Note: the PDK is modified. The flow below ran on IHP SG13G2 with a modified .lib file, in which the cells' delays, pin capacitances and power were randomly rescaled. The results are therefore not those of the original IHP SG13G2. The other PDK files (.lef, .gds, wire RC) are unchanged.

File: src/rtl/uart_tx_cfg_if.sv
// rtl/uart_tx_cfg_if.sv - payload/config request bundle between FIFO read side and the UART transmitter
interface uart_tx_cfg_if #(
    parameter int DATA_WIDTH     = 8,
    parameter int PRESCALE_WIDTH = 6
);
    logic [DATA_WIDTH-1:0]     p_data;
    logic                      data_valid;
    logic                      par_en;
    logic                      par_typ;
    logic                      stop2;
    logic [PRESCALE_WIDTH-1:0] prescale;
    logic                      busy;

    modport master (
        output p_data, data_valid, par_en, par_typ, stop2, prescale,
        input  busy
    );

    modport slave (
        input  p_data, data_valid, par_en, par_typ, stop2, prescale,
        output busy
    );
endinterface

File: src/rtl/uart_tx_cfg.sv
// rtl/uart_tx_cfg.sv - runtime-configurable UART transmitter with prescaler, parity, 1/2 stop bits
module uart_tx_cfg #(
    parameter int DATA_WIDTH     = 8,
    parameter int PRESCALE_WIDTH = 6,
    parameter bit MSB_FIRST      = 1'b0
) (
    input  logic         clk,
    input  logic         rst,
    uart_tx_cfg_if.slave tx_if,
    output logic         tx_out,
    output logic         frame_done
);
    localparam int BCW = $clog2(DATA_WIDTH + 1);
    localparam logic [BCW-1:0] LAST_DATA = BCW'(DATA_WIDTH - 1);

    typedef enum logic [2:0] {S_IDLE, S_START, S_DATA, S_PARITY, S_STOP} state_e;

    state_e                    state_q, state_d;
    logic [PRESCALE_WIDTH-1:0] cnt_q, cnt_d;
    logic [PRESCALE_WIDTH-1:0] presc_q, presc_d;
    logic [BCW-1:0]            bit_q, bit_d;
    logic [DATA_WIDTH-1:0]     shift_q, shift_d;
    logic                      par_bit_q, par_bit_d;
    logic                      par_en_q, par_en_d;
    logic                      stop2_q, stop2_d;
    logic                      tx_q, tx_d;
    logic                      busy_q, busy_d;
    logic                      done_q, done_d;
    logic                      bit_end;
    logic                      shift_out;

    assign bit_end = (cnt_q == presc_q);

    always_ff @(posedge clk) begin
        if (rst) begin
            state_q   <= S_IDLE;
            cnt_q     <= '0;
            presc_q   <= '0;
            bit_q     <= '0;
            shift_q   <= '0;
            par_bit_q <= 1'b0;
            par_en_q  <= 1'b0;
            stop2_q   <= 1'b0;
            tx_q      <= 1'b1;
            busy_q    <= 1'b0;
            done_q    <= 1'b0;
        end else begin
            state_q   <= state_d;
            cnt_q     <= cnt_d;
            presc_q   <= presc_d;
            bit_q     <= bit_d;
            shift_q   <= shift_d;
            par_bit_q <= par_bit_d;
            par_en_q  <= par_en_d;
            stop2_q   <= stop2_d;
            tx_q      <= tx_d;
            busy_q    <= busy_d;
            done_q    <= done_d;
        end
    end

    always_comb begin
        state_d   = state_q;
        cnt_d     = cnt_q;
        presc_d   = presc_q;
        bit_d     = bit_q;
        shift_d   = shift_q;
        par_bit_d = par_bit_q;
        par_en_d  = par_en_q;
        stop2_d   = stop2_q;
        if (state_q != S_IDLE) begin
            cnt_d = bit_end ? '0 : cnt_q + 1'b1;
        end
        case (state_q)
            S_IDLE: begin
                if (tx_if.data_valid) begin
                    state_d   = S_START;
                    cnt_d     = '0;
                    bit_d     = '0;
                    presc_d   = tx_if.prescale;
                    shift_d   = tx_if.p_data;
                    par_bit_d = (^tx_if.p_data) ^ tx_if.par_typ;
                    par_en_d  = tx_if.par_en;
                    stop2_d   = tx_if.stop2;
                end
            end
            S_START: begin
                if (bit_end) state_d = S_DATA;
            end
            S_DATA: begin
                if (bit_end) begin
                    shift_d = MSB_FIRST ? (shift_q << 1) : (shift_q >> 1);
                    if (bit_q == LAST_DATA) begin
                        bit_d   = '0;
                        state_d = par_en_q ? S_PARITY : S_STOP;
                    end else begin
                        bit_d = bit_q + 1'b1;
                    end
                end
            end
            S_PARITY: begin
                if (bit_end) state_d = S_STOP;
            end
            S_STOP: begin
                // bit_q counts stop bits: the frame ends after stop bit index stop2_q
                if (bit_end) begin
                    if (bit_q == BCW'(stop2_q)) begin
                        state_d = S_IDLE;
                        bit_d   = '0;
                    end else begin
                        bit_d = bit_q + 1'b1;
                    end
                end
            end
            default: state_d = S_IDLE;
        endcase
    end

    // Outputs are registered, so they are decoded from the next-state values
    always_comb begin
        shift_out = MSB_FIRST ? shift_d[DATA_WIDTH-1] : shift_d[0];
        case (state_d)
            S_START:  tx_d = 1'b0;
            S_DATA:   tx_d = shift_out;
            S_PARITY: tx_d = par_bit_d;
            default:  tx_d = 1'b1;
        endcase
        busy_d = (state_d != S_IDLE);
        done_d = (state_d == S_STOP) && (cnt_d == presc_d) && (bit_d == BCW'(stop2_d));
    end

    assign tx_out     = tx_q;
    assign frame_done = done_q;
    assign tx_if.busy = busy_q;
endmodule

File: src/flat_wrapper.sv
// flat-port wrapper written by rule: the top's interface ports become plain ports
module uart_tx_cfg_flat 
#(
    parameter int DATA_WIDTH     = 8,
    parameter int PRESCALE_WIDTH = 6,
    parameter bit MSB_FIRST      = 1'b0
)
  (clk, rst, tx_out, frame_done, tx_if_p_data, tx_if_data_valid, tx_if_par_en, tx_if_par_typ, tx_if_stop2, tx_if_prescale, tx_if_busy);
  uart_tx_cfg_if #(.DATA_WIDTH(DATA_WIDTH), .PRESCALE_WIDTH(PRESCALE_WIDTH)) tx_if_i ();
  input  logic clk;
  input  logic rst;
  output logic tx_out;
  output logic frame_done;
  input wire logic [$bits(tx_if_i.p_data)-1:0] tx_if_p_data;
  input wire logic [$bits(tx_if_i.data_valid)-1:0] tx_if_data_valid;
  input wire logic [$bits(tx_if_i.par_en)-1:0] tx_if_par_en;
  input wire logic [$bits(tx_if_i.par_typ)-1:0] tx_if_par_typ;
  input wire logic [$bits(tx_if_i.stop2)-1:0] tx_if_stop2;
  input wire logic [$bits(tx_if_i.prescale)-1:0] tx_if_prescale;
  output wire logic [$bits(tx_if_i.busy)-1:0] tx_if_busy;
  assign tx_if_i.p_data = tx_if_p_data;
  assign tx_if_i.data_valid = tx_if_data_valid;
  assign tx_if_i.par_en = tx_if_par_en;
  assign tx_if_i.par_typ = tx_if_par_typ;
  assign tx_if_i.stop2 = tx_if_stop2;
  assign tx_if_i.prescale = tx_if_prescale;
  assign tx_if_busy = tx_if_i.busy;
  uart_tx_cfg #(.DATA_WIDTH(DATA_WIDTH), .PRESCALE_WIDTH(PRESCALE_WIDTH), .MSB_FIRST(MSB_FIRST)) u_core (.clk(clk), .rst(rst), .tx_if(tx_if_i), .tx_out(tx_out), .frame_done(frame_done));
endmodule
File: config.mk
export PLATFORM = ihp-sg13g2
export DESIGN_NAME = uart_tx_cfg_flat
export DESIGN_NICKNAME = d
export VERILOG_FILES = /design/src/rtl/uart_tx_cfg_if.sv /design/src/rtl/uart_tx_cfg.sv /design/src/flat_wrapper.sv
export SDC_FILE = /design/constraint.sdc
export NUM_CORES = 1
export LEC_CHECK = 0
export BUFFER_PORTS_ARGS = -buffer_cell sg13g2_buf_2
export CORE_MARGIN = 20
export CORE_UTILIZATION = 45
export DETAILED_ROUTE_END_ITERATION = 12
export HOLD_SLACK_MARGIN = 0.05
export LIB_FILES = /design/modified/sg13g2_stdcell_typ_1p20V_25C.lib
export PLACE_DENSITY_LB_ADDON = 0.2
export REMOVE_ABC_BUFFERS = 1
export SYNTH_ARGS = -nofsm -noshare
export SYNTH_HDL_FRONTEND = slang
export SYNTH_SLANG_ARGS = --single-unit
File: constraint.sdc
create_clock -name clk -period 1.9 [get_ports clk]
set_clock_uncertainty 0.15 [all_clocks]
set_input_delay 0.475 -clock clk [delete_from_list [all_inputs] [get_ports clk]]
set_output_delay 0.475 -clock clk [all_outputs]
set_load 0.02 [all_outputs]
File: ihp-sg13g2_excerpts/config.mk
# From ihp-sg13g2/config.mk (excerpt)
# The design's config.mk overrides what is set with ?=.
export DONT_USE_CELLS += \
sg13g2_lgcp_1 \
sg13g2_sighold \
sg13g2_slgcp_1 \
sg13g2_dfrbp_2
export CORE_MARGIN ?= 17.5
export PLACE_DENSITY ?= 0.65
export MIN_ROUTING_LAYER    ?= Metal2
export MAX_ROUTING_LAYER    ?= Metal5
File: ihp-sg13g2_excerpts/tech.lef
# From ihp-sg13g2/lef/sg13g2_tech.lef (excerpt)
LAYER Metal1
  TYPE ROUTING ;
  DIRECTION HORIZONTAL ;
  PITCH 0.42 ;
  WIDTH 0.16 ;
END Metal1
LAYER Metal2
  TYPE ROUTING ;
  DIRECTION VERTICAL ;
  PITCH 0.48 ;
  WIDTH 0.20 ;
END Metal2
LAYER Metal3
  TYPE ROUTING ;
  DIRECTION HORIZONTAL ;
  PITCH 0.42 ;
  WIDTH 0.20 ;
END Metal3
LAYER Metal4
  TYPE ROUTING ;
  DIRECTION VERTICAL ;
  PITCH 0.48 ;
  WIDTH 0.20 ;
END Metal4
LAYER Metal5
  TYPE ROUTING ;
  DIRECTION HORIZONTAL ;
  PITCH 0.42 ;
  WIDTH 0.20 ;
END Metal5
# From ihp-sg13g2/lef/sg13g2_stdcell.lef (excerpt)
SITE CoreSite
  CLASS CORE ;
  SIZE 0.48 BY 3.78 ;
END CoreSite
File: ihp-sg13g2_excerpts/setRC.tcl
# From ihp-sg13g2/setRC.tcl (excerpt)
# Resistance in kohm and capacitance in pF, per um of wire. Final timing uses extracted values instead.
set_layer_rc -layer Metal2 -resistance 2.53519E-03 -capacitance 1.69121E-04
set_layer_rc -layer Metal3 -resistance 1.54329E-03 -capacitance 1.82832E-04
set_layer_rc -layer Metal4 -resistance 6.31424E-04 -capacitance 1.66454E-04
set_layer_rc -layer Metal5 -resistance 6.84051E-04 -capacitance 8.57431E-05
set_wire_rc -signal -resistance 2.07259E-03 -capacitance 1.73072E-04
set_wire_rc -clock -resistance 2.48603E-03 -capacitance 1.44812E-04
File: ihp-sg13g2_excerpts/modified/cells.lib
/* modified .lib: these are not the original PDK's values */
/* Excerpt of the modified library that the flow read. Cells: for some kinds of gate, the type with
   the most instances after synthesis of the first run. Some cells of the worst setup path after
   layout of the first run are included. Delay tables are given for some arcs of that path, cut to
   the rows and columns near its slews and loads. Of an arc's conditions, only those that set its
   delay on the path are kept. Further tables are examples, with their first few index points only.
   Everything else is left out. */
/* /design/modified/sg13g2_stdcell_typ_1p20V_25C.lib (modified) */
library (sg13g2_stdcell_typ_1p20V_25C) {
  delay_model : table_lookup;
  capacitive_load_unit (1,pf);
  leakage_power_unit : "1pW";
  time_unit : "1ns";
  voltage_unit : "1V";
  input_threshold_pct_fall : 50;
  input_threshold_pct_rise : 50;
  nom_voltage : 1.2;
  output_threshold_pct_fall : 50;
  output_threshold_pct_rise : 50;
  slew_lower_threshold_pct_fall : 20;
  slew_lower_threshold_pct_rise : 20;
  slew_upper_threshold_pct_fall : 80;
  slew_upper_threshold_pct_rise : 80;
  power_lut_template (POWER_7x7ds1) {
    variable_1 : input_transition_time;
    variable_2 : total_output_net_capacitance;
  }
  lu_table_template (TIMING_DELAY_7x7ds1) {
    variable_1 : input_net_transition;
    variable_2 : total_output_net_capacitance;
  }
  power_lut_template (passive_POWER_7x1ds1) {
    variable_1 : input_transition_time;
  }
  cell (sg13g2_a21oi_1) {
    area : 9.072;
    cell_leakage_power : 165.992;
    pin (Y) {
      direction : "output";
      function : "!((A1*A2)+B1)";
      max_capacitance : 0.3;
    }
    pin (A1) {
      direction : "input";
      capacitance : 0.00304406;
      rise_capacitance : 0.00301578;
      fall_capacitance : 0.00307234;
    }
    pin (A2) {
      direction : "input";
      capacitance : 0.00307998;
      rise_capacitance : 0.00312678;
      fall_capacitance : 0.00303319;
    }
    pin (B1) {
      direction : "input";
      capacitance : 0.00290707;
      rise_capacitance : 0.00297829;
      fall_capacitance : 0.00283587;
    }
  }
  cell (sg13g2_a221oi_1) {
    area : 14.5152;
    pin (Y) {
      direction : "output";
      function : "!((A1*A2)+(B1*B2)+C1)";
      max_capacitance : 0.3;
      timing () {
        related_pin : "A2";
        timing_sense : negative_unate;
        timing_type : combinational;
        when : "(A1 * B1 * !B2 * !C1)";
        cell_rise (TIMING_DELAY_7x7ds1) {
          index_1 ("0.0186, 0.0966");
          index_2 ("0.001, 0.0234");
          values ( \
            "0.12218, 0.327827", \
            "0.153355, 0.360297" \
          );
        }
      }
    }
    pin (A1) {
      direction : "input";
      capacitance : 0.00299622;
      rise_capacitance : 0.00297066;
      fall_capacitance : 0.00302177;
    }
    pin (A2) {
      direction : "input";
      capacitance : 0.00303249;
      rise_capacitance : 0.00308127;
      fall_capacitance : 0.00298373;
    }
    pin (B1) {
      direction : "input";
      capacitance : 0.00295378;
      rise_capacitance : 0.00294537;
      fall_capacitance : 0.00296218;
    }
    pin (B2) {
      direction : "input";
      capacitance : 0.0030508;
      rise_capacitance : 0.0031161;
      fall_capacitance : 0.0029855;
    }
    pin (C1) {
      direction : "input";
      capacitance : 0.00288446;
      rise_capacitance : 0.0029627;
      fall_capacitance : 0.00280621;
    }
  }
  cell (sg13g2_and2_1) {
    area : 9.072;
    cell_leakage_power : 316.503;
    pin (X) {
      direction : "output";
      function : "(A*B)";
      max_capacitance : 0.3;
      timing () {
        related_pin : "A";
        timing_sense : positive_unate;
        timing_type : combinational;
        cell_rise (TIMING_DELAY_7x7ds1) {
          index_1 ("0.0186, 0.0966");
          index_2 ("0.001, 0.0234");
          values ( \
            "0.051712, 0.105364", \
            "0.07682, 0.131231" \
          );
        }
      }
    }
    pin (A) {
      direction : "input";
      capacitance : 0.00340703;
      rise_capacitance : 0.00340946;
      fall_capacitance : 0.00340459;
    }
    pin (B) {
      direction : "input";
      capacitance : 0.0033984;
      rise_capacitance : 0.00346993;
      fall_capacitance : 0.00332687;
    }
  }
  cell (sg13g2_buf_1) {
    area : 7.2576;
    cell_leakage_power : 172.095;
    pin (X) {
      direction : "output";
      function : "A";
      max_capacitance : 0.3;
      timing () {
        related_pin : "A";
        timing_sense : positive_unate;
        timing_type : combinational;
        cell_fall (TIMING_DELAY_7x7ds1) {
          index_1 ("0.0966, 0.174, 0.3294");
          index_2 ("0.001, 0.0234, 0.039");
          values ( \
            "0.102578, 0.170563, 0.212502", \
            "0.126505, 0.196157, 0.238226", \
            "0.15927, 0.233507, 0.275462" \
          );
        }
      }
    }
    pin (A) {
      direction : "input";
      capacitance : 0.00298767;
      rise_capacitance : 0.0030264;
      fall_capacitance : 0.00294895;
    }
  }
  cell (sg13g2_dfrbpq_1) {
    area : 48.9888;
    cell_leakage_power : 811.72;
    pin (Q) {
      direction : "output";
      function : "IQ";
      max_capacitance : 0.3;
      timing () {
        related_pin : "CLK";
        timing_sense : non_unate;
        timing_type : rising_edge;
        cell_rise (TIMING_DELAY_7x7ds1) {
          index_1 ("0.0186, 0.0966");
          index_2 ("0.001, 0.0234, 0.039");
          values ( \
            "0.12505, 0.177245, 0.211898", \
            "0.155106, 0.207762, 0.242507" \
          );
        }
      }
    }
    pin (CLK) {
      direction : "input";
      capacitance : 0.00387755;
      rise_capacitance : 0.00415709;
      fall_capacitance : 0.00355142;
      internal_power () {
        rise_power (passive_POWER_7x1ds1) {
          index_1 ("0.0186, 0.0966, 0.174");
          values ( \
            "0.019111, 0.0184427, 0.0184883" \
          );
        }
      }
    }
    pin (D) {
      direction : "input";
      capacitance : 0.00198747;
      rise_capacitance : 0.00197334;
      fall_capacitance : 0.00200161;
    }
    pin (RESET_B) {
      direction : "input";
      capacitance : 0.00712132;
      rise_capacitance : 0.00713523;
      fall_capacitance : 0.00710973;
    }
    ff (IQ,IQN) {
      clear : "RESET_B'";
      clocked_on : "CLK";
      next_state : "D";
    }
  }
  cell (sg13g2_inv_1) {
    area : 5.4432;
    cell_leakage_power : 171.369;
    pin (Y) {
      direction : "output";
      function : "!(A)";
      max_capacitance : 0.3;
      timing () {
        related_pin : "A";
        timing_sense : negative_unate;
        timing_type : combinational;
        cell_rise (TIMING_DELAY_7x7ds1) {
          index_1 ("0.0186, 0.0966, 0.174");
          index_2 ("0.001, 0.0234");
          values ( \
            "0.01748, 0.0721624", \
            "0.0338584, 0.108272", \
            "0.0420404, 0.136876" \
          );
        }
      }
    }
    pin (A) {
      direction : "input";
      capacitance : 0.00364166;
      rise_capacitance : 0.00370738;
      fall_capacitance : 0.00357595;
    }
  }
  cell (sg13g2_mux2_1) {
    area : 18.144;
    cell_leakage_power : 507.458;
    pin (X) {
      direction : "output";
      function : "(!S*A0)+(S*A1)";
      max_capacitance : 0.3;
      timing () {
        related_pin : "A0";
        timing_sense : positive_unate;
        timing_type : combinational;
        cell_rise (TIMING_DELAY_7x7ds1) {
          index_1 ("0.0186, 0.0966, 0.174");
          index_2 ("0.001, 0.0234, 0.039");
          values ( \
            "0.0692086, 0.131073, 0.169959", \
            "0.100319, 0.162475, 0.201445", \
            "0.121489, 0.184428, 0.223523" \
          );
        }
      }
    }
    pin (A0) {
      direction : "input";
      capacitance : 0.00397619;
      rise_capacitance : 0.0040369;
      fall_capacitance : 0.00391545;
    }
    pin (A1) {
      direction : "input";
      capacitance : 0.00412499;
      rise_capacitance : 0.00418547;
      fall_capacitance : 0.00406452;
    }
    pin (S) {
      direction : "input";
      capacitance : 0.00722194;
      rise_capacitance : 0.00728812;
      fall_capacitance : 0.00715576;
    }
  }
  cell (sg13g2_nand2_1) {
    area : 7.2576;
    cell_leakage_power : 150.304;
    pin (Y) {
      direction : "output";
      function : "!(A*B)";
      max_capacitance : 0.3;
    }
    pin (A) {
      direction : "input";
      capacitance : 0.00354969;
      rise_capacitance : 0.003601;
      fall_capacitance : 0.00349839;
    }
    pin (B) {
      direction : "input";
      capacitance : 0.00366309;
      rise_capacitance : 0.00380812;
      fall_capacitance : 0.00351805;
    }
  }
  cell (sg13g2_nand4_1) {
    area : 10.8864;
    pin (Y) {
      direction : "output";
      function : "!(A*B*C*D)";
      max_capacitance : 0.3;
      timing () {
        related_pin : "C";
        timing_sense : negative_unate;
        timing_type : combinational;
        cell_fall (TIMING_DELAY_7x7ds1) {
          index_1 ("0.0966, 0.174");
          index_2 ("0.001, 0.0234");
          values ( \
            "0.115324, 0.315812", \
            "0.135039, 0.344487" \
          );
        }
      }
    }
    pin (A) {
      direction : "input";
      capacitance : 0.00353137;
      rise_capacitance : 0.00357004;
      fall_capacitance : 0.00349268;
    }
    pin (B) {
      direction : "input";
      capacitance : 0.00370272;
      rise_capacitance : 0.00382159;
      fall_capacitance : 0.00358384;
    }
    pin (C) {
      direction : "input";
      capacitance : 0.00372576;
      rise_capacitance : 0.00386026;
      fall_capacitance : 0.00359126;
    }
    pin (D) {
      direction : "input";
      capacitance : 0.00368919;
      rise_capacitance : 0.00383916;
      fall_capacitance : 0.00353923;
    }
  }
  cell (sg13g2_nor2_1) {
    area : 7.2576;
    cell_leakage_power : 144.287;
    pin (Y) {
      direction : "output";
      function : "!(A+B)";
      max_capacitance : 0.3;
    }
    pin (A) {
      direction : "input";
      capacitance : 0.00340556;
      rise_capacitance : 0.00337364;
      fall_capacitance : 0.00343748;
    }
    pin (B) {
      direction : "input";
      capacitance : 0.00326935;
      rise_capacitance : 0.0033519;
      fall_capacitance : 0.00318678;
    }
  }
  cell (sg13g2_nor4_2) {
    area : 21.7728;
    pin (Y) {
      direction : "output";
      function : "!(A+B+C+D)";
      max_capacitance : 0.6;
      timing () {
        related_pin : "B";
        timing_sense : negative_unate;
        timing_type : combinational;
        cell_fall (TIMING_DELAY_7x7ds1) {
          index_1 ("0.0186, 0.0966");
          index_2 ("0.001, 0.0468");
          values ( \
            "0.0307552, 0.0898922", \
            "0.0650733, 0.14114" \
          );
        }
      }
    }
    pin (A) {
      direction : "input";
      capacitance : 0.00644995;
      rise_capacitance : 0.00637543;
      fall_capacitance : 0.00652445;
    }
    pin (B) {
      direction : "input";
      capacitance : 0.00640322;
      rise_capacitance : 0.00638379;
      fall_capacitance : 0.00642264;
    }
    pin (C) {
      direction : "input";
      capacitance : 0.00635271;
      rise_capacitance : 0.00638417;
      fall_capacitance : 0.00632125;
    }
    pin (D) {
      direction : "input";
      capacitance : 0.00619805;
      rise_capacitance : 0.00640492;
      fall_capacitance : 0.00599117;
    }
  }
  cell (sg13g2_o21ai_1) {
    area : 9.072;
    cell_leakage_power : 309.002;
    pin (Y) {
      direction : "output";
      function : "!((A1+A2)*B1)";
      max_capacitance : 0.3;
      timing () {
        related_pin : "A1";
        timing_sense : negative_unate;
        timing_type : combinational;
        cell_rise (TIMING_DELAY_7x7ds1) {
          index_1 ("0.0186, 0.0966");
          index_2 ("0.001, 0.0234, 0.039");
          values ( \
            "0.0474575, 0.158775, 0.234999", \
            "0.0676973, 0.181783, 0.258207" \
          );
        }
      }
      internal_power () {
        related_pin : "B1";
        rise_power (POWER_7x7ds1) {
          index_1 ("0.0186, 0.0966, 0.174");
          index_2 ("0.001, 0.0234, 0.039");
          values ( \
            "0.00215767, 0.00281199, 0.00280227", \
            "0.00196227, 0.00251127, 0.00256092", \
            "0.00215119, 0.00232698, 0.0025007" \
          );
        }
      }
    }
    pin (A1) {
      direction : "input";
      capacitance : 0.00451788;
      rise_capacitance : 0.004642;
      fall_capacitance : 0.00439375;
    }
    pin (A2) {
      direction : "input";
      capacitance : 0.0044764;
      rise_capacitance : 0.0047269;
      fall_capacitance : 0.0042259;
    }
    pin (B1) {
      direction : "input";
      capacitance : 0.0043009;
      rise_capacitance : 0.00442149;
      fall_capacitance : 0.00418032;
    }
  }
  cell (sg13g2_or3_1) {
    area : 12.7008;
    cell_leakage_power : 237.75;
    pin (X) {
      direction : "output";
      function : "(A+B+C)";
      max_capacitance : 0.3;
    }
    pin (A) {
      direction : "input";
      capacitance : 0.00285365;
      rise_capacitance : 0.00286529;
      fall_capacitance : 0.00284203;
    }
    pin (B) {
      direction : "input";
      capacitance : 0.00278039;
      rise_capacitance : 0.00282082;
      fall_capacitance : 0.00273997;
    }
    pin (C) {
      direction : "input";
      capacitance : 0.00264339;
      rise_capacitance : 0.00274933;
      fall_capacitance : 0.00253746;
    }
  }
  cell (sg13g2_or4_1) {
    area : 14.5152;
    pin (X) {
      direction : "output";
      function : "(A+B+C+D)";
      max_capacitance : 0.3;
      timing () {
        related_pin : "C";
        timing_sense : positive_unate;
        timing_type : combinational;
        cell_rise (TIMING_DELAY_7x7ds1) {
          index_1 ("0.0186, 0.0966");
          index_2 ("0.001, 0.0234");
          values ( \
            "0.0644775, 0.132854", \
            "0.104824, 0.173909" \
          );
        }
      }
    }
    pin (A) {
      direction : "input";
      capacitance : 0.00284664;
      rise_capacitance : 0.00286112;
      fall_capacitance : 0.00283215;
    }
    pin (B) {
      direction : "input";
      capacitance : 0.00274687;
      rise_capacitance : 0.00278548;
      fall_capacitance : 0.00270827;
    }
    pin (C) {
      direction : "input";
      capacitance : 0.00271083;
      rise_capacitance : 0.00276691;
      fall_capacitance : 0.00265476;
    }
    pin (D) {
      direction : "input";
      capacitance : 0.00262052;
      rise_capacitance : 0.00273523;
      fall_capacitance : 0.00250581;
    }
  }
  cell (sg13g2_tiehi) {
    area : 7.2576;
    cell_leakage_power : 151.553;
    pin (L_HI) {
      direction : "output";
      function : "1";
    }
  }
  cell (sg13g2_xnor2_1) {
    area : 14.5152;
    cell_leakage_power : 333.052;
    pin (Y) {
      direction : "output";
      function : "!(A^B)";
      max_capacitance : 0.3;
      timing () {
        related_pin : "A";
        timing_sense : non_unate;
        timing_type : combinational;
        cell_rise (TIMING_DELAY_7x7ds1) {
          index_1 ("0.0186, 0.0966, 0.174");
          index_2 ("0.001, 0.0234");
          values ( \
            "0.041885, 0.14354", \
            "0.0630921, 0.168309", \
            "0.0762663, 0.189703" \
          );
        }
      }
      internal_power () {
        related_pin : "B";
        rise_power (POWER_7x7ds1) {
          index_1 ("0.0186, 0.0966, 0.174");
          index_2 ("0.001, 0.0234");
          values ( \
            "0.0150343, 0.0149718", \
            "0.014397, 0.014695", \
            "0.0144076, 0.0147213" \
          );
        }
      }
    }
    pin (A) {
      direction : "input";
      capacitance : 0.00573423;
      rise_capacitance : 0.00576808;
      fall_capacitance : 0.00570037;
    }
    pin (B) {
      direction : "input";
      capacitance : 0.00519008;
      rise_capacitance : 0.0052118;
      fall_capacitance : 0.00516835;
    }
  }
}
The following results are with the modified .lib, not the original.
# Word-level counts from Yosys, hierarchy flattened
# Cells that the tools add are included.
# Widths: inputs -> output; s select.
word_totals:
  regBits: 33
  input_bits: 20
  out_inout_bits: 3
op_classes:
  add_sub_neg: 2
  n_eq_ne: 15
  mux: 29
  n_bitwise: 1
  n_reduce_logical: 9
op_table:
  columns: ["op", "n"]
  rows:
  - ["$mux 6", 6]
  - ["$mux 3", 8]
  - ["$mux 4", 5]
  - ["$mux 8", 2]
  - ["$pmux 8 s2", 1]
  - ["$pmux 3 s5", 1]
  - ["$eq 3x2->1 const B", 4]
  - ["$eq 6x6->1", 2]
  - ["$pmux 4 s3", 1]
  - ["$eq 4x1->1", 2]
  - ["$reduce_xor 8->1", 1]
  - ["$add 6x1->6 const B", 1]
  - ["$eq 3x1->1 const B", 2]
  - ["$eq 3x3->1 const B", 2]
  - ["$reduce_bool 3->1", 2]
  - ["$add 4x1->4 const B", 1]
  - ["$eq 4x3->1 const B", 1]
  - ["$mux 1", 4]
  - ["$logic_not 3->1", 1]
  - ["$pmux 1 s3", 1]
  - ["$reduce_and 3->1", 1]
  - ["$logic_and 1x1->1", 2]
  - ["$ne 2x1->1 const B", 1]
  - ["$ne 2x2->1 const B", 1]
  - ["3 further kinds", 3]

# Longest topological paths before layout
# Gate-level depths: netlist of the first run.
logic_depth:
  depth_word: 8
  depth_mapped: 9
  ltp_nobuf: 8

# Worst setup path after synthesis of the first run
# Ideal clock, no wire load.
synth_timing:
  path_kind: "input-to-reg"
  from: "in tx_if_data_valid"
  to: "reg u_core.done_q, in the netlist u_core.frame_done"
  arrival_ps: 1449
  path_slack_ps: 190
  stages: 8
  cell_sequence: "buf_2 -> nor3_1 -> nor2b_1 -> nor2_1 -> a221oi_1 -> nand2b_1 -> or4_1 -> nor4_2"
synth_between:
  elab_chain_cells: 5
  word_cells_on_any_way: 15
  classes_between: "eq/ne: 3; mux: 10; reduce/logical: 2"
synth_rtl:
  columns: ["element", "line", "rtl"]
  rows:
  - ["start: declaration", "flat_wrapper.sv:15", "input wire logic [$bits(tx_if_i.data_valid)-1:0] tx_if_data_valid;"]
  - ["$mux 3 / $mux 6 (equally long branches)", "uart_tx_cfg.sv:76", "if (tx_if.data_valid) begin"]
  - ["$pmux 3 s5 / $mux 6 (equally long branches)", "uart_tx_cfg.sv:74", "case (state_q)"]
  - ["$eq 3x3->1 / $eq 6x6->1 (equally long branches)", "uart_tx_cfg.sv:129", "done_d = (state_d == S_STOP) && (cnt_d == presc_d) && (bit_d == BCW'(stop2_d));"]
  - ["$logic_and 1x1->1", "uart_tx_cfg.sv:129", null]
  - ["$logic_and 1x1->1 (*)", "uart_tx_cfg.sv:129", null]
  - ["end signal: assignment", "uart_tx_cfg.sv:58", "done_q <= done_d;"]
  - ["end: declaration", "uart_tx_cfg.sv:28", "logic done_q, done_d;"]
# Every way passes the cells marked *; elsewhere a longest branch is shown, timed or not.
# A chain may end at the register's enable or synchronous reset.

# Worst setup path after layout of the first run
layout_timing:
  from: "reg u_core.cnt_q[3]"
  to: "reg u_core.done_q, in the netlist u_core.frame_done"
layout_between:
  elab_chain_cells: 8
  word_cells_on_any_way: 19
  classes_between: "add/sub: 1; eq/ne: 4; mux: 12; reduce/logical: 2"
layout_rtl:
  columns: ["element", "line", "rtl"]
  rows:
  - ["start: declaration", "uart_tx_cfg.sv:19", "logic [PRESCALE_WIDTH-1:0] cnt_q, cnt_d;"]
  - ["start signal: assignment", "uart_tx_cfg.sv:49", "cnt_q <= cnt_d;"]
  - ["$add 6x1->6 / $eq 6x6->1 (equally long branches)", "uart_tx_cfg.sv:72, uart_tx_cfg.sv:32", null]
  - ["$mux 6", "uart_tx_cfg.sv:72", "cnt_d = bit_end ? '0 : cnt_q + 1'b1;"]
  - ["$mux 6", "uart_tx_cfg.sv:71", "if (state_q != S_IDLE) begin"]
  - ["$mux 6", "uart_tx_cfg.sv:76", null]
  - ["$mux 6", "uart_tx_cfg.sv:74", null]
  - ["$eq 6x6->1", "uart_tx_cfg.sv:129", null]
  - ["$logic_and 1x1->1", "uart_tx_cfg.sv:129", null]
  - ["$logic_and 1x1->1 (*)", "uart_tx_cfg.sv:129", null]
# Marks and branches as above.

# Cells and area after synthesis of the first run, for the excerpt's cell types
synth_cells_by_type:
  columns: ["cell", "n", "area_um2"]
  rows:
  - ["dfrbpq_1", 33, 1616.6]
  - ["nand2_1", 27, 196.0]
  - ["o21ai_1", 25, 226.8]
  - ["nor2_1", 24, 174.2]
  - ["a21oi_1", 23, 208.7]
  - ["xnor2_1", 15, 217.7]
  - ["inv_1", 13, 70.8]
  - ["and2_1", 8, 72.6]
  - ["mux2_1", 6, 108.9]
  - ["nand4_1", 6, 65.3]
  - ["buf_1", 5, 36.3]
  - ["a221oi_1", 3, 43.5]
  - ["or3_1", 3, 38.1]
  - ["nor4_2", 2, 43.5]
  - ["or4_1", 2, 29.0]
  - ["tiehi", 1, 7.3]
  - ["types not in the excerpt (17)", 76, 832.3]
  - ["all cells", 272, 3987.6]

# Cell delays on the worst setup path of the routed design of the first run
# Extracted parasitics: loads include the wires, and delays are computed at the effective capacitance, not at the whole load.
layout_launch:
  path_kind: "reg-to-reg"
  launch_clk_at_ns: 0.2969
layout_arcs:
  columns: ["cell", "arc", "edge_in_out", "wire_delay_in_ns", "in_slew_ns", "output_load_pF", "cell_delay_ns", "t_out_ns"]
  rows:
  - ["dfrbpq_1", "CLK->Q", "rise->rise", 0.0000, 0.0558, 0.0318, 0.2103, 0.5072]
  - ["xnor2_1", "A->Y", "rise->rise", 0.0001, 0.1074, 0.0148, 0.1302, 0.6376]
  - ["nand4_1", "C->Y", "rise->fall", 0.0002, 0.1159, 0.0122, 0.2213, 0.8590]
  - ["buf_1", "A->X", "fall->fall", 0.0001, 0.1899, 0.0300, 0.2175, 1.0766]
  - ["or4_1", "B->X", "fall->fall", 0.0002, 0.1199, 0.0042, 0.2306, 1.3075]
  - ["a221oi_1", "A2->Y", "fall->rise", 0.0000, 0.0493, 0.0103, 0.2202, 1.5277]
  - ["nand2b_1", "A_N->Y", "rise->rise", 0.0001, 0.1962, 0.0051, 0.1352, 1.6630]
  - ["or4_1", "C->X", "rise->rise", 0.0000, 0.0570, 0.0119, 0.1176, 1.7806]
  - ["nor4_2", "B->Y", "rise->fall", 0.0002, 0.0620, 0.0027, 0.0524, 1.8333]
layout_path_end:
  arrival_ns: 1.8333
  required_time_ns: 1.9568
  path_slack_ns: 0.1235

The following results are with the modified .lib, not the original.
==> summary.md, run 1 <==
| Metric | Value |
|---|---|
| Sink Count | `33` |
| Total number of vias | `2064` |
| Top Family by Delay on Critical Path | `simple AND/OR/NAND/NOR gates` |
| Num CTS Buffers | `9` |
| Simple-gate portion of the synthesized area | `0.2707` |
| Boundary pin count | `23` |
| Top post-synthesis cells by area | `dfrbpq_1 41%, o21ai_1 5.7%, xnor2_1 5.5%, a21oi_1 5.2%, nand2_1 4.9%` |
| Top-area cell type share of the netlist area | `0.4054` |
| Leak pwr | `610.6 nW` |
| RR Endpoint | `u_core.frame_done$_SDFF_PP0_` |
| DRT antenna net count | `0` |
| Clock Path Buffers | `2` |
| Total setup buffers inserted after CTS | `0` |
| Metal4 WL | `around 150 um` |
| Cell Chain, Critical Path | `xnor2_1 -> nand4_1 -> buf_1 -> or4_1 -> a221oi_1 -> nand2b_1 -> or4_1 -> nor4_2` |
| Placer Congestion | `around 0.49` |
| Cell Area, Placed | `4489 um2` |
| Synth-to-Final Area Change | `16.79%` |
| YS warnings | `1` |
| Area of the core | `8491 um2` |
| Most frequent cells in the layout | `33 x dfrbpq_1, 33 x tiehi, 27 x nand2_1, 25 x o21ai_1, 24 x nor2_1` |
| Post-Syn Instances | `272` |
| Synth area leader | `dfrbpq_1` |
| Htree depth | `3` |
| Die Y | `134.1 um` |
| Share of layout cells above drive strength 1 | `0.1155` |
| Seq/Total Area, Yosys | `0.4054` |
| Setup TNS | `0 ns` |
| Max cap viols | `0` |
| First-pass GRT wire length | `12610 um` |
| Endpoint class of the critical path | `flip-flop` |
| Kind of critical path | `flip-flop to flip-flop` |
| WL final | `between 7000 and 8000 um` |
| Metal2 WL | `between 4000 and 5000 um` |
| Largest family of logic cells by synthesized area | `simple AND/OR/NAND/NOR gates` |
| CP Data Required Time | `about 2.0 ns` |
| Fin crit share | `0.9350` |
| Area fraction in compound gates after synthesis | `0.1846` |
| Drc violations | `0` |
| Total Routing Usage GR | `0.06322` |
| Status | `complete, no violations` |
| Hold Path Cell Cnt | `2` |
| Router iterations before antenna repair | `4` |
| XOR/XNOR Fraction of Synth Area | `0.06552` |
| Clk Latency, worst-skew pair | `about 0.30 ns` |
| WHS Endpoint | `u_core.shift_q[1]$_SDFFE_PP0P_` |
| Effective utilization at floorplan | `0.4697` |
| Average vias per placed instance | `a little under 6` |
| Worst VDD drop | `~9200 uV` |
| Max-fanout violation count | `0` |
| Most frequent CP cell | `or4_1` |
| DIE WIDTH | `134.1 um` |
| Pin count of the biggest net entering global routing | `9` |
| FF+latch count, synth | `33` |
| Finished Cell Area | `~4700 um2` |
| RSZ-0062 raised after global routing | `false` |
| Worst-Margin Slew | `around 0.39 ns` |
| R2R setup slack | `approximately 0.12 ns` |
| DRT iter0 DRCs | `approximately 100` |
| WP buf/inv | `1` |
| CTS tree | `done` |
| Resize count post-CTS | `0` |
| Die area | `between 15000 and 20000 um2` |
| Final slew viol count | `0` |
| Worst path max stage delay | `around 0.23 ns` |
| Total power | `2.723 mW` |
| Critical path launch point type | `flip-flop` |
| Dpl hpwl | `6106 um` |
| Wire length per cell | `about 22 um` |
| # port buffers | `22` |
| RR Startpoint | `u_core.cnt_q[3]$_SDFF_PP0_` |
| Syn Std Cell Area | `3988 um2` |
| Netlist cell types | `33` |
| Setup violations, final | `0` |
| R2R depth | `8` |
| Min cycle time layout | `around 1.8 ns` |
| Fin. Hold Viols | `0` |
| Final nets | `between 300 and 400` |
| N_taps | `0` |
| GR Overflow Total | `0` |
| Reg clk slew, reported paths | `0.06 ns` |
| CP max-delay cell | `or4_1` |
| PwrDens | `between 500 and 600 nW/um2` |
| Clock Tree Root | `buf_4` |
| Ant. Diodes | `0` |
| Peak fanout along the critical path | `5` |
| WL Metal3 | `3475 um` |
| Synth Area per Inst | `~15 um2` |
| Hold Crit Start | `u_core.shift_q[1]$_SDFFE_PP0P_` |
| Rows | `24` |
| Relative slew slack | `0.8459` |
| Hold Crit Class | `flip-flop to flip-flop` |
| CTS Hold Bufs | `0` |
| CP arrival | `roughly 1.8 ns` |
| Ys flop type | `dfrbpq_1` |
| Vias in the first global route | `2172` |
| Post-synthesis mux area share | `0.02730` |
| Initial antenna violation count | `0` |
| Achievable Freq | `~560 MHz` |
metrics by stage:
stage / utilization / hold slack, ns / worst slack [ns] / instances
finish: 0.5485 / 0.1238 / 0.1235 / 355
global route: 0.5485 / 0.1367 / 0.001765 / 355
CTS: 0.5485 / 0.1255 / 0.1303 / 355
detailed placement: 0.5286 / 0.1127 / 0.1162 / 339
global placement: 0.5286 / 0.1068 / 0.1194 / 339
floorplan: - / 0.09199 / 0.2124 / 293
state kept, by name, indices dropped and copies added (netlist names):
signal             count
u_core.par_bit_q       1
u_core.state_q         3
u_core.presc_q         6
u_core.bit_q           4
u_core.stop2_q         1
u_core.tx_out          1
u_core.tx_if.busy      1
u_core.frame_done      1
u_core.shift_q         8
u_core.cnt_q           6
u_core.par_en_q        1
cell type report:
cell class | instances | area [um2]
multi-input combinational | 214 | 2186
tie | 33 | 239.5
fill | 509 | 3834
inverter | 13 | 70.76
sequential | 33 | 1617
timing repair buffer | 46 | 375.6
clock inverter | 7 | 38.10
clock buffer | 9 | 130.6
kinds of logic (layout without fill, tap and decap cells):
kind of cell | after synthesis | after routing
simple gates | 117 | 117
compound gates | 73 | 73
flops | 33 | 33
buf+inv | 24 | 75
xor+xnor | 18 | 18
mux | 6 | 6
other cells | 1 | 33
tightest hold or removal path, cell delays in order, from the launching register on:
cell	delay, ns
dfrbpq_1	0.15
nand2_1	0.04
a21oi_1	0.06
how the worst max path moves through the flow:
| stage | startpoint | to | slack [ns] | cells past startpoint |
|---|---|---|---|---|
| floorplan | u_core.cnt_q[0]$_SDFF_PP0_ | u_core.frame_done$_SDFF_PP0_ | 0.21 | 7 |
| global placement | tx_if_data_valid | u_core.frame_done$_SDFF_PP0_ | 0.12 | 9 |
| detailed placement | tx_if_data_valid | u_core.frame_done$_SDFF_PP0_ | 0.12 | 9 |
| CTS | u_core.cnt_q[3]$_SDFF_PP0_ | u_core.frame_done$_SDFF_PP0_ | 0.13 | 8 |
| global route | u_core.cnt_q[3]$_SDFF_PP0_ | u_core.frame_done$_SDFF_PP0_ | 0.002 | 8 |
| finish | u_core.cnt_q[3]$_SDFF_PP0_ | u_core.frame_done$_SDFF_PP0_ | 0.12 | 8 |
power breakdown:
group	internal, mW	switching [mW]
combinational	0.225	0.275
clock	0.236	0.220
sequential	1.74	0.0286
total	2.20	0.523
Yosys cell counts, types with 2 or more instances:
library cell / number
and3_1: 2
nor2b_1: 7
dfrbpq_1: 33
nand4_1: 6
and4_1: 2
a221oi_1: 3
and2_1: 8
nor3_2: 3
nor2_2: 2
nand2b_1: 5
buf_4: 3
a21o_1: 8
a21oi_1: 23
buf_1: 5
xnor2_1: 15
nor4_1: 2
nor3_1: 9
or3_1: 3
buf_2: 3
or4_1: 2
nor2_1: 24
a22oi_1: 13
nand2_1: 27
nand3_1: 11
xor2_1: 3
inv_1: 13
mux2_1: 6
o21ai_1: 25
nor4_2: 2
metal layers:
metal | GRT usage | vias to the layer above | share of wire
Metal1 | - | 1110 | -
Metal2 | 0.1582 | 923 | 0.53
Metal3 | 0.1017 | 31 | 0.45
Metal4 | 0 | 0 | 0.019
Metal5 | 0 | - | 0
No activity file was read; power rests on OpenSTA's default activity.
==> run 2: changes to the inputs <==
==> constraint.sdc (replaced) <==
create_clock -name clk -period 1.9 [get_ports clk]
set_clock_uncertainty 0.15 [all_clocks]
set_input_delay 0.38 -clock clk [delete_from_list [all_inputs] [get_ports clk]]
set_output_delay 0.38 -clock clk [all_outputs]
set_load 0.02 [all_outputs]
The following results are with the modified .lib, not the original.
==> run 2 against run 1 <==
Net effect:
- via count grew 1.3%
- largest cell class unchanged
- total power is essentially flat
- critical path type unchanged
- critical path depth is the same
- sequential share of layout area grew 0.15 points
- non-clock buffer count shrank 3
- setup slack gained 0.057 ns
- wire length shrank 2.6%
==> summary.md, run 2 (synthesis gave the netlist of run 1 again) <==
| Metric | Value |
|---|---|
| Status | `complete, no violations` |
| Worst VDD drop | `approximately 9100 uV` |
| Share of layout cells above drive strength 1 | `0.1193` |
| Average vias per placed instance | `between 5 and 6` |
| Boundary pin count | `23` |
| Wire length per cell | `between 20 and 25 um` |
| Placed cell count | `roughly 340` |
| Worst path max stage delay | `around 0.22 ns` |
| CTS Hold Bufs | `0` |
| Top Family by Delay on Critical Path | `simple AND/OR/NAND/NOR gates` |
| Resize count post-CTS | `0` |
| Die area | `approximately 18000 um2` |
| PwrDens | `587.4 nW/um2` |
| Final Non-Filler Cells | `352` |
| Fin. Hold Viols | `0` |
| Htree depth | `3` |
| Metal2 WL | `4086 um` |
| Cell Area, Placed | `around 4500 um2` |
| WP buf/inv | `1` |
| Ant. Diodes | `0` |
| Most frequent cells in the layout | `33 x dfrbpq_1, 33 x tiehi, 27 x nand2_1, 25 x o21ai_1` |
| Rows | `24` |
| Cell Chain, Critical Path | `xnor2_1 -> nand4_1 -> buf_1 -> nor3_2 -> a221oi_1 -> nand2b_1 -> or4_1 -> nor4_2` |
| Min setup slack post-route | `between 0.15 and 0.2 ns` |
| R2R depth | `8` |
| Reg clk slew, reported paths | `around 0.07 ns` |
| Leak pwr | `between 600 and 700 nW` |
| Placer Congestion | `0.4823` |
| Final core utilization | `0.5462` |
| N_taps | `0` |
| Drc violations | `0` |
| # port buffers | `22` |
| CP Data Required Time | `slightly below 2 ns` |
| Endpoint class of the critical path | `flip-flop` |
| Relative slew slack | `0.8361` |
| Clk Latency, worst-skew pair | `roughly 0.31 ns` |
| Clock Path Buffers | `2` |
| RR Startpoint | `u_core.cnt_q[3]$_SDFF_PP0_` |
| Synth-to-Final Area Change | `16.29%` |
| Max cap viols | `0` |
| Initial antenna violation count | `0` |
| Num CTS Buffers | `9` |
| Die Y | `around 130 um` |
| Setup violations, final | `0` |
| RSZ-0062 raised after global routing | `false` |
| Min cycle time layout | `approximately 1.7 ns` |
| Final nets | `approximately 370` |
| Hold Crit Start | `tx_if_par_en` |
| Total Routing Usage GR | `0.06145` |
| Dpl hpwl | `5951 um` |
| Area of the core | `between 8000 and 9000 um2` |
| Total number of vias | `roughly 2100` |
| Layout fillers | `505` |
| Sink Count | `33` |
| Pin count of the biggest net entering global routing | `9` |
| CP max-delay cell | `or4_1` |
| Finished Cell Area | `around 4600 um2` |
| Effective utilization at floorplan | `0.4697` |
| R2R setup slack | `approximately 0.18 ns` |
| Worst-Margin Slew | `0.4110 ns` |
| CTS tree | `done` |
| CP arrival | `around 1.8 ns` |
| Max-fanout violation count | `0` |
| Clock Tree Root | `buf_4` |
| WL Metal3 | `roughly 3300 um` |
| Kind of critical path | `flip-flop to flip-flop` |
| Max FFs per register | `8` |
| GR Overflow Total | `0` |
| Vias in the first global route | `2082` |
| Setup TNS | `0 ns` |
| Router iterations before antenna repair | `4` |
| Total setup buffers inserted after CTS | `0` |
| First-pass GRT wire length | `approximately 12000 um` |
| DIE WIDTH | `between 100 and 150 um` |
| DRT antenna net count | `0` |
| Peak fanout along the critical path | `5` |
| Largest reg by FF count | `u_core.shift_q` |
| Achievable Freq | `581.5 MHz` |
| Largest registers | `u_core.shift_q (8), u_core.cnt_q (6), u_core.presc_q (6)` |
| Hold Path Cell Cnt | `3` |
| WL final | `7559 um` |
| Metal4 WL | `221 um` |
| RR Endpoint | `u_core.frame_done$_SDFF_PP0_` |
| Cell depth of the worst setup path | `8` |
| DRT iter0 DRCs | `97` |
| Fin crit share | `0.9052` |
| Worst slack, placed | `about 0.16 ns` |
| WHS Endpoint | `u_core.par_en_q$_SDFFE_PP0P_` |
| Final slew viol count | `0` |
| Hold Crit Class | `primary input to flip-flop` |
| Critical path launch point type | `flip-flop` |
==> run 2: worst max-delay path by stage <==
stage | to | from
after floorplan | u_core.frame_done$_SDFF_PP0_ | u_core.cnt_q[0]$_SDFF_PP0_
after global placement | u_core.frame_done$_SDFF_PP0_ | tx_if_data_valid
after detailed placement | u_core.frame_done$_SDFF_PP0_ | tx_if_data_valid
after CTS | u_core.frame_done$_SDFF_PP0_ | u_core.cnt_q[3]$_SDFF_PP0_
after global routing | u_core.frame_done$_SDFF_PP0_ | u_core.state_q[0]$_SDFF_PP0_
final | u_core.frame_done$_SDFF_PP0_ | u_core.cnt_q[3]$_SDFF_PP0_
==> run 2: cell type report <==
type / count / area [um2] / area share
Multi-Input combinational cell: 214 / 2186 / 0.4714
Sequential cell: 33 / 1617 / 0.3486
Clock inverter: 7 / 38.10 / 0.008216
Clock buffer: 9 / 130.6 / 0.02817
Tie cell: 33 / 239.5 / 0.05164
Timing Repair Buffer: 43 / 355.6 / 0.07668
Inverter: 13 / 70.76 / 0.01526
==> run 2: metal layers <==
metal	vias up	share of wire	global-route usage
Metal1	1107	-	-
Metal2	939	0.54	0.1566
Metal3	45	0.43	0.09674
Metal4	0	0.029	0
Metal5	-	0	0
==> run 2: stage by stage <==
step	total power [mW]	hold WS, ns
after global placement	2.282	0.1068
after detailed placement	2.284	0.1131
final	2.724	0.1137
after CTS	2.734	0.1024
after global routing	2.811	0.08623
after floorplan	2.145	0.09199
==> run 2: where the power goes <==
part	internal [mW]	switching, mW	total (mW)
combinational	0.224	0.272	0.496
clock	0.236	0.227	0.464
sequential	1.74	0.0273	1.76
==> run 2: worst reg2reg max path: cells and delay by family, from the launching register on <==
| kind | cells | stage delay, ns |
|---|---|---|
| and+or+nand+nor | 5 | 0.81 |
| buffers and inverters | 1 | 0.21 |
| DFF | 1 | 0.20 |
| xor gates and xnor gates | 1 | 0.12 |
| AOI/OAI and AO/OA | 1 | 0.11 |
==> run 3: changes to the inputs <==
Settings changed: ABC_AREA set to 1, GPL_TIMING_DRIVEN set to 0.
The following results are with the modified .lib, not the original.
==> run 3 against run 2 <==
Net effect:
- cell count fell by 7.1%
- sequential cell count did not move
- global-route usage fell by 0.80 points
- wire length fell by 23%
- maximum frequency fell by 0.23%
- critical path type unchanged
- highest routed layer unchanged
- utilization rose by 2.3 points
- clock power fell by 2%
- via count fell by 22%
- combinational power fell by 22%
- die area fell by 6.8%
- register-to-register slack barely moved
==> summary.md, run 3 <==
| Metric | Value |
|---|---|
| Hold_ws | `0.1038 ns` |
| Metal4 WL | `between 100 and 150 um` |
| FF+latch count, synth | `33` |
| Min cycle time layout | `around 1.7 ns` |
| Total Routing Usage GR | `0.05348` |
| Min setup slack post-route | `0.1763 ns` |
| Worst path max stage delay | `approximately 0.17 ns` |
| Top post-synthesis cells by area | `dfrbpq_1 45%, o21ai_1 9.8%, xnor2_1 8.5%, nand2_1 5.8%, inv_1 5.3%` |
| Boundary pin count | `23` |
| Clock Path Buffers | `2` |
| # port buffers | `22` |
| Status | `complete, no violations` |
| Reg clk slew, reported paths | `0.05 ns` |
| RR Endpoint | `u_core.frame_done$_SDFF_PP0_` |
| PwrDens | `616.5 nW/um2` |
| Ant. Diodes | `0` |
| Die area | `16770 um2` |
| Max FFs per register | `8` |
| Netlist cell types | `27` |
| Ys flop type | `dfrbpq_1` |
| Area of the core | `roughly 7400 um2` |
| Router iterations before antenna repair | `4` |
| CP arrival | `1.78 ns` |
| Initial antenna violation count | `0` |
| DRT iter0 DRCs | `around 50` |
| YS warnings | `1` |
| Drc violations | `0` |
| RR Startpoint | `u_core.state_q[0]$_SDFF_PP0_` |
| CTS tree | `done` |
| Num CTS Buffers | `9` |
| CP max-delay cell | `dfrbpq_1` |
| Most frequent cell after synthesis | `o21ai_1` |
| CP Data Required Time | `around 2.0 ns` |
| Setup violations, final | `0` |
| Hold Crit Class | `primary input to flip-flop` |
| Fin crit share | `0.9072` |
| Final slew viol count | `0` |
| R2R setup slack | `0.18 ns` |
| Achievable Freq | `580.2 MHz` |
| Final nets | `~340` |
| Kind of critical path | `flip-flop to flip-flop` |
| R2R depth | `11` |
| Post-synth top cells | `39 x o21ai_1, 35 x inv_1, 33 x dfrbpq_1` |
| Synth-to-Final Area Change | `17.31%` |
| Max-fanout violation count | `0` |
| Clock Tree Root | `buf_4` |
| Relative slew slack | `0.8836` |
| WL final | `around 5800 um` |
| Total number of vias | `roughly 1600` |
| Clk Latency, worst-skew pair | `0.30 ns` |
| Critical path launch point type | `flip-flop` |
| Most frequent CP cell | `buf_4` |
| Vias in the first global route | `1663` |
| Worst VDD drop | `roughly 7800 uV` |
| Syn Std Cell Area | `approximately 3600 um2` |
| Top-area cell type share of the netlist area | `0.4484` |
| Sink Count | `33` |
| Die Y | `approximately 130 um` |
| Post-Syn Instances | `between 200 and 300` |
| N_taps | `0` |
| Dpl hpwl | `roughly 4600 um` |
| Share of layout cells above drive strength 1 | `0.1437` |
| WL Metal3 | `around 2600 um` |
| Leak pwr | `about 520 nW` |
| Synth area leader | `dfrbpq_1` |
| Fin. Hold Viols | `0` |
| GR Overflow Total | `0` |
| Htree depth | `3` |
| Largest reg by FF count | `u_core.shift_q` |
| Max cap viols | `0` |
| Metal2 WL | `roughly 3100 um` |
| First-pass GRT wire length | `roughly 9500 um` |
| Largest registers | `u_core.shift_q (8), u_core.cnt_q (6), u_core.presc_q (6)` |
| Most common cell after layout, fill and taps aside | `inv_1` |
| Wire length per cell | `17.80 um` |
| Seq/Total Area, Yosys | `0.4484` |
| DRT antenna net count | `0` |
| DIE WIDTH | `129.5 um` |
| Worst-Margin Slew | `slightly below 0.3 ns` |
| Worst slack, placed | `-0.4941 ns` |
| Most frequent cells in the layout | `42 x inv_1, 39 x o21ai_1, 33 x dfrbpq_1, 33 x tiehi, 29 x nand2_1` |
| Placer Congestion | `around 0.48` |
| Pin count of the biggest net entering global routing | `9` |
| Critical path endpoint | `u_core.frame_done$_SDFF_PP0_` |
| Cell Area, Placed | `4039 um2` |
| Cell Chain, Critical Path | `nor2_2 -> nand2_2 -> nor2b_2 -> buf_4 -> buf_4 -> nand2b_1 -> o21ai_1 -> xor2_1 -> nand3_1 -> nor3_2 -> and3_1` |
| Synth Area per Inst | `~14 um2` |
| Effective utilization at floorplan | `0.4856` |
| Worst Setup SP | `u_core.state_q[0]$_SDFF_PP0_` |
| RSZ-0062 raised after global routing | `false` |
| Rows | `22` |
| Finished Cell Area | `roughly 4200 um2` |
| Peak fanout along the critical path | `8` |
| Average vias per placed instance | `5.003` |
| Endpoint class of the critical path | `flip-flop` |
-- run 3: kinds of logic (layout without fill, tap and decap cells) --
kind of cell | Yosys count | count (layout) | share of synthesized area
and+or+nand+nor | 99 | 99 | 0.2355
buffers and inverters | 40 | 83 | 0.07247
xor gates and xnor gates | 28 | 28 | 0.1127
DFF | 33 | 33 | 0.4484
other | 1 | 33 | 0.002013
AOI/OAI and AO/OA | 51 | 51 | 0.1288
-- run 3: worst max-delay path: cells and delay by family (launching register included) --
family / cells / cell delay (ns)
AOI/OAI and AO/OA: 1 / 0.07
and+or+nand+nor: 7 / 0.80
DFF: 1 / 0.17
buffers and inverters: 2 / 0.34
xor gates and xnor gates: 1 / 0.12
-- run 3: stage by stage --
stage,cells,TNS [ns],util,total power [mW]
after floorplan,279,0,-,2.077
after global placement,301,-0.4255,0.5342,2.155
after detailed placement,311,-0.4941,0.5440,2.170
after CTS,327,0,0.5679,2.613
after global routing,327,0,0.5696,2.691
final,327,0,0.5696,2.607
-- run 3: worst min-delay path by stage --
stage                                        start                             end  slack, ns  depth (start not counted)
floorplan           u_core.shift_q[7]$_SDFFE_PP0P_  u_core.shift_q[7]$_SDFFE_PP0P_        0.1                          2
global placement    u_core.shift_q[7]$_SDFFE_PP0P_  u_core.shift_q[7]$_SDFFE_PP0P_       0.12                          2
detailed placement  u_core.shift_q[7]$_SDFFE_PP0P_  u_core.shift_q[7]$_SDFFE_PP0P_       0.12                          2
CTS                                   tx_if_par_en    u_core.par_en_q$_SDFFE_PP0P_        0.1                          3
global route                          tx_if_par_en    u_core.par_en_q$_SDFFE_PP0P_       0.09                          3
finish                                tx_if_par_en    u_core.par_en_q$_SDFFE_PP0P_       0.10                          3
-- run 3: timing repair --
item	in CTS	in global routing
endpoints found under the setup margin	1	1
setup buffers	1	0
gates cloned	0	0
hold buffers	0	0
gates resized for setup	3	2
-- run 3: final cells by class --
type	instances	area, um2
Clock buffer	9	130.6
Clock inverter	7	38.10
Fill cell	433	3195
Inverter	35	190.5
Multi-Input combinational cell	178	1727
Sequential cell	33	1617
Tie cell	33	239.5
Timing Repair Buffer	32	286.7
-- run 3: power breakdown --
group	internal [mW]	switching [mW]
sequential	1.74	0.0243
clock	0.236	0.219
combinational	0.179	0.208
-- run 3: metal layers --
metal / vias to the layer above / GRT usage / part of all wire
Metal3: 20 / 0.08708 / 0.45
Metal5: - / 0 / 0
Metal2: 688 / 0.1323 / 0.53
Metal4: 0 / 0 / 0.021
Metal1: 928 / - / -
